<file path="src/rtl/serial_pattern_tx_if.sv">
// Handshake/line bundle for serial_pattern_tx; match_cnt exists only when TX_MATCH_COUNT_EN is defined.
interface serial_pattern_tx_if #(
  parameter int WIDTH = 16
);
  logic             start;
  logic [WIDTH-1:0] data;
  logic             repeat_en;
  logic             x;
  logic             valid;
  logic             last;
  logic             busy;
  logic [1:0]       outstate;
`ifdef TX_MATCH_COUNT_EN
  logic [7:0]       match_cnt;

  modport master (output start, data, repeat_en,
                  input  x, valid, last, busy, outstate, match_cnt);
  modport slave  (input  start, data, repeat_en,
                  output x, valid, last, busy, outstate, match_cnt);
`else
  modport master (output start, data, repeat_en,
                  input  x, valid, last, busy, outstate);
  modport slave  (input  start, data, repeat_en,
                  output x, valid, last, busy, outstate);
`endif
endinterface

</file>
<file path="src/rtl/serial_pattern_tx.sv">
// Serial bit-pattern transmitter: MSB-first frames, optional repeat with GAP idle bits.
// Optional macro TX_MATCH_COUNT_EN adds a golden overlapping-1101 counter on the line.
module serial_pattern_tx #(
  parameter int WIDTH = 16,
  parameter int GAP   = 2
) (
  input logic               clk,
  input logic               rst_n,
  serial_pattern_tx_if.slave bus
);

  localparam int CW = $clog2(WIDTH);
  localparam int GW = (GAP > 1) ? $clog2(GAP) : 1;
  localparam logic [CW-1:0] CNT_LOAD = CW'(WIDTH - 1);
  localparam logic [GW-1:0] GAP_LOAD = (GAP > 0) ? GW'(GAP - 1) : '0;

  typedef enum logic [1:0] {
    ST_IDLE  = 2'b00,
    ST_SHIFT = 2'b01,
    ST_GAP   = 2'b10
  } state_t;

  state_t           state, state_nxt;
  logic [WIDTH-1:0] shift_reg;
  logic [WIDTH-1:0] hold_reg;
  logic [CW-1:0]    bit_cnt;
  logic [GW-1:0]    gap_cnt;
  logic             accept;
  logic             reload;
  logic             gap_load;

  always_ff @(posedge clk or negedge rst_n) begin
    if (!rst_n) state <= ST_IDLE;
    else        state <= state_nxt;
  end

  always_comb begin
    state_nxt = state;
    accept    = 1'b0;
    reload    = 1'b0;
    gap_load  = 1'b0;
    case (state)
      ST_IDLE: begin
        if (bus.start) begin
          accept    = 1'b1;
          state_nxt = ST_SHIFT;
        end
      end
      ST_SHIFT: begin
        if (bit_cnt == '0) begin
          if (!bus.repeat_en) begin
            state_nxt = ST_IDLE;
          end else if (GAP > 0) begin
            gap_load  = 1'b1;
            state_nxt = ST_GAP;
          end else begin
            reload    = 1'b1;
          end
        end
      end
      ST_GAP: begin
        if (gap_cnt == '0) begin
          reload    = 1'b1;
          state_nxt = ST_SHIFT;
        end
      end
      default: state_nxt = ST_IDLE;
    endcase
  end

  // Counters stop at zero so they are always reloaded rather than wrapping.
  always_ff @(posedge clk or negedge rst_n) begin
    if (!rst_n) begin
      shift_reg <= '0;
      hold_reg  <= '0;
      bit_cnt   <= '0;
      gap_cnt   <= '0;
    end else begin
      if (accept) begin
        shift_reg <= bus.data;
        hold_reg  <= bus.data;
        bit_cnt   <= CNT_LOAD;
      end else if (reload) begin
        shift_reg <= hold_reg;
        bit_cnt   <= CNT_LOAD;
      end else if (state == ST_SHIFT) begin
        shift_reg <= {shift_reg[WIDTH-2:0], 1'b0};
        if (bit_cnt != '0) bit_cnt <= bit_cnt - 1'b1;
      end
      if (gap_load) begin
        gap_cnt <= GAP_LOAD;
      end else if (state == ST_GAP && gap_cnt != '0) begin
        gap_cnt <= gap_cnt - 1'b1;
      end
    end
  end

  assign bus.x        = (state == ST_SHIFT) & shift_reg[WIDTH-1];
  assign bus.valid    = (state == ST_SHIFT);
  assign bus.last     = (state == ST_SHIFT) && (bit_cnt == '0);
  assign bus.busy     = (state != ST_IDLE);
  assign bus.outstate = state;

`ifdef TX_MATCH_COUNT_EN
  logic [3:0] win;
  logic [3:0] win_nxt;
  logic [7:0] mcnt;

  // The pattern completing on the current bit is counted in that same cycle.
  assign win_nxt = {win[2:0], bus.x};

  always_ff @(posedge clk or negedge rst_n) begin
    if (!rst_n) begin
      win  <= '0;
      mcnt <= '0;
    end else if (accept) begin
      win  <= '0;
      mcnt <= '0;
    end else if (state != ST_IDLE) begin
      win <= win_nxt;
      if (win_nxt == 4'b1101 && mcnt != 8'hFF) mcnt <= mcnt + 8'd1;
    end
  end

  assign bus.match_cnt = mcnt;
`endif

endmodule

</file>
<file path="src/flat_wrapper.sv">
// flat-port wrapper written by rule: the top's interface ports become plain ports
module serial_pattern_tx_flat 
#(
  parameter int WIDTH = 16,
  parameter int GAP   = 2
)
  (clk, rst_n, bus_start, bus_data, bus_repeat_en, bus_x, bus_valid, bus_last, bus_busy, bus_outstate);
  serial_pattern_tx_if #(.WIDTH(WIDTH)) bus_i ();
  input logic clk;
  input logic rst_n;
  input wire logic [$bits(bus_i.start)-1:0] bus_start;
  input wire logic [$bits(bus_i.data)-1:0] bus_data;
  input wire logic [$bits(bus_i.repeat_en)-1:0] bus_repeat_en;
  output wire logic [$bits(bus_i.x)-1:0] bus_x;
  output wire logic [$bits(bus_i.valid)-1:0] bus_valid;
  output wire logic [$bits(bus_i.last)-1:0] bus_last;
  output wire logic [$bits(bus_i.busy)-1:0] bus_busy;
  output wire logic [$bits(bus_i.outstate)-1:0] bus_outstate;
  assign bus_i.start = bus_start;
  assign bus_i.data = bus_data;
  assign bus_i.repeat_en = bus_repeat_en;
  assign bus_x = bus_i.x;
  assign bus_valid = bus_i.valid;
  assign bus_last = bus_i.last;
  assign bus_busy = bus_i.busy;
  assign bus_outstate = bus_i.outstate;
  serial_pattern_tx #(.WIDTH(WIDTH), .GAP(GAP)) u_core (.clk(clk), .rst_n(rst_n), .bus(bus_i));
endmodule
</file>
<file path="config.mk">
export PLATFORM = asap7
export DESIGN_NAME = serial_pattern_tx_flat
export DESIGN_NICKNAME = d
export VERILOG_FILES = /design/src/rtl/serial_pattern_tx_if.sv /design/src/rtl/serial_pattern_tx.sv /design/src/flat_wrapper.sv
export SDC_FILE = /design/constraint.sdc
export NUM_CORES = 1
export LEC_CHECK = 0
export BUFFER_PORTS_ARGS = -buffer_cell BUFx4_ASAP7_75t_R
export CORE_MARGIN = 3
export CORE_UTILIZATION = 53
export CORNER = TC
export CTS_CLUSTER_SIZE = 12
export DETAILED_ROUTE_END_ITERATION = 7
export PLACE_DENSITY = 0.78
export SETUP_SLACK_MARGIN = 2.0
export SLEW_MARGIN = 20
export SYNTH_ARGS = -nofsm -noshare
export SYNTH_HDL_FRONTEND = slang
export SYNTH_SLANG_ARGS = --single-unit
export TNS_END_PERCENT = 20
</file>
<file path="constraint.sdc">
# times in ps, capacitances in fF
create_clock -name clk -period 230 [get_ports clk]
set_input_delay 46 -clock clk [delete_from_list [all_inputs] [get_ports clk]]
set_output_delay 46 -clock clk [all_outputs]
set_load 0.5 [all_outputs]
</file>
==> out/qor.csv <==
metric;value;unit
outcome;complete, but fails checks;
violated checks;negative setup slack;
WL M2;222;um
vias in the first global route;2051;
CTS sink cnt;39;
Multi-input gate area;12.87;um2
Max transition margin;0.6913;
M3 usage;0.08433;
clk buf depth;2;
post-detail-place hpwl;443.1;um
routed len/inst;1.816;um
share of the synthesized area in the top cell type;0.5012;
DR iter-0 viols;67;
share of layout cells above drive strength 1;0.3424;
nets;314;
Max Cap Viol;0;
P_leak;29.70;nW
DP Cell Count;322;
M4 wire length;63;um
P per Cell Area;29730;nW/um2
most frequent cells after synthesis;41 x AO21x1, 39 x DFFASRHQNx1, 21 x INVx1;
Initial Util;0.5679;
Port Buffers;25;
drt drc;0;
area delta synth->final;35.25;%
Crit Path Class;reg -> out;
hold_ws;10.43;ps
global routing's busiest layer;M2;
final setup margin;-50.04;ps
unrepaired setup endpoints after global routing;yes;
GR Util M2;0.08945;
DR WL M3;314;um
Ports;26;
number of fill cells in the layout;235;
Total Power;1.186;mW
min Tclk post-route;280.0;ps
endpoints failing hold;0;
Synth Register Bits;39;
TritonCTS clock tree;done;
Post-Syn Area;29.50;um2
FFs w/ async S/R, synth;1.000;
Tcrit/Tclk final;1.218;
first-pass GRT wire length;998;um
Final Max Slew Viols;0;
Core ar.;51.93;um2
ant diodes;0;
vias per std cell;6.354;
CTS H-tree lvls;2;
Root Buffer;BUFx2;
M4 GRT Util;0.01756;
Clock Latency Late Sink;56;ps
die span in y;13.46;um
post-synthesis sequential area ratio;0.5012;
skew final;5.791;ps
gpl congestion;0.5619;
largest net degree at the start of global routing;40;
Min-Delay Path Class;in -> reg;
actual slew at the worst max-slew pin;98.77;ps
WP data arrival;234;ps
count leader, synth;AO21x1;
register area;14.78;um2
router iterations before antenna repair;3;
Yosys top cell by area;DFFASRHQNx1;
Die ar.;181.1;um2
synth unique cells;29;
fmax;3571;MHz
Post-Syn Instances;197;
GRT Total Usage;0.04252;
global route overflow;0;
DRT antenna net count;0;
warnings from Yosys;1;
Crit. End Element;primary output;
number of CTS-inserted buffers;5;
final std cells w/o fill;347;
Worst setup SP type;flop;
top_reg_cell synth;DFFASRHQNx1;
# setup viols final;43;
Clock Pin Slew Worst Setup and Hold Paths;41;ps
Area contributors post-synth;DFFASRHQNx1 50%, AO21x1 12%, AOI21x1 6.3%, OA211x2 5.5%, NOR2x1 4.7%;
die width;13.46;um
Vias;2205;
Worst EP required;184;ps
Mean Syn Cell Area;0.1497;um2
VDD IR max;0.006350;V
FP Rows;26;
final wirelength;630;um
crit path max fanout;3;
[repair_timing]
| action | 4_1_cts | 5_1_grt |
|---|---|---|
| hold endpoints to repair | 6 | 0 |
| setup buffers | 12 | 4 |
| pin swaps | 12 | 8 |
| hold buffers | 1 | 0 |
| setup endpoints to repair | 32 | 44 |
| resized for setup | 24 | 8 |
| cloned | 0 | 1 |
[final timing paths]
kind	start	to	slack, ps	depth (start not counted)
worst max-delay path	u_core.bus.outstate[0]$_DFFE_PN0P_	bus_last	-50	5
worst min-delay path	bus_data[1]	u_core.hold_reg[1]$_DFFE_PN0P_	10	2
worst max register to register	u_core.bus.outstate[1]$_DFFE_PN0P_	u_core.bit_cnt[0]$_DFFE_PN0P_	-32	9
worst min register to register	u_core.hold_reg[11]$_DFFE_PN0P_	u_core.hold_reg[11]$_DFFE_PN0P_	54	1
max in group asynchronous	rst_n	u_core.shift_reg[12]$_DFFE_PN0P_	181	2
min in group asynchronous	rst_n	u_core.hold_reg[4]$_DFFE_PN0P_	11	2
[power by group]
group	internal, mW	leakage, nW	switching [mW]
logic	0.366	21.9	0.278
clock network	0.0449	0.853	0.0707
registers	0.348	6.94	0.0777
total	0.759	29.7	0.427
[through the flow]
step	setup TNS, ps	area, um2	util	setup WS, ps
6_report	-872.0	39.89	0.7681	-50.04
5_1_grt	-1160	39.89	0.7681	-57.70
4_1_cts	-890.7	39.18	0.7544	-47.13
3_5_place_dp	-65.57	36.29	0.6988	-6.728
3_3_place_gp	-25.20	36.29	0.6988	-4.279
2_1_floorplan	-143.1	31.19	-	-18.61
[cells in the final DEF (no fill, tap or decap), types with 4 or more instances in the layout]
cell         count
BUFx3           24
NOR2x1          16
DFFASRHQNx1     39
BUFx2            6
BUFx6f          11
OAI21x1          4
NAND2x1          4
TIEHIx1         39
INVx1           21
BUFx4           21
BUFx12f          4
OA211x2         15
AO21x1          41
AOI21x1         16
[cell families after synthesis]
logic type / count (synthesis) / share of synthesized area
AO/OA/AOI/OAI: 88 / 0.3228
buffers and inverters: 35 / 0.07019
flip-flops: 39 / 0.5012
AND/OR/NAND/NOR: 34 / 0.1043
other: 1 / 0.001483
[critical path, stage by stage, from the launching register on]
cell and delay (ps):
DFFASRHQNx1 76, INVx2 17, AND2x4 21, AND3x1 27
AND2x2 23, BUFx6f 15
[routing by layer]
| layer | vias up | share of wire |
|---|---|---|
| M5 | 0 | 0.048 |
| M1 | 840 | - |
| M6 | 0 | 0 |
| M4 | 24 | 0.10 |
| M2 | 1203 | 0.35 |
| M7 | - | 0 |
| M3 | 138 | 0.50 |
[layout make-up]
| type | count | share of cell area |
|---|---|---|
| tie cells | 39 | 0.04276 |
| multi-input cells | 123 | 0.3227 |
| clock buffers | 6 | 0.01425 |
| flip-flops and latches | 39 | 0.3706 |
| repair buffers | 63 | 0.1806 |
| well taps | 52 | 0.03801 |
| clock inverters | 2 | 0.004386 |
| inverters | 23 | 0.02668 |
(Power assumes the default switching activity.)
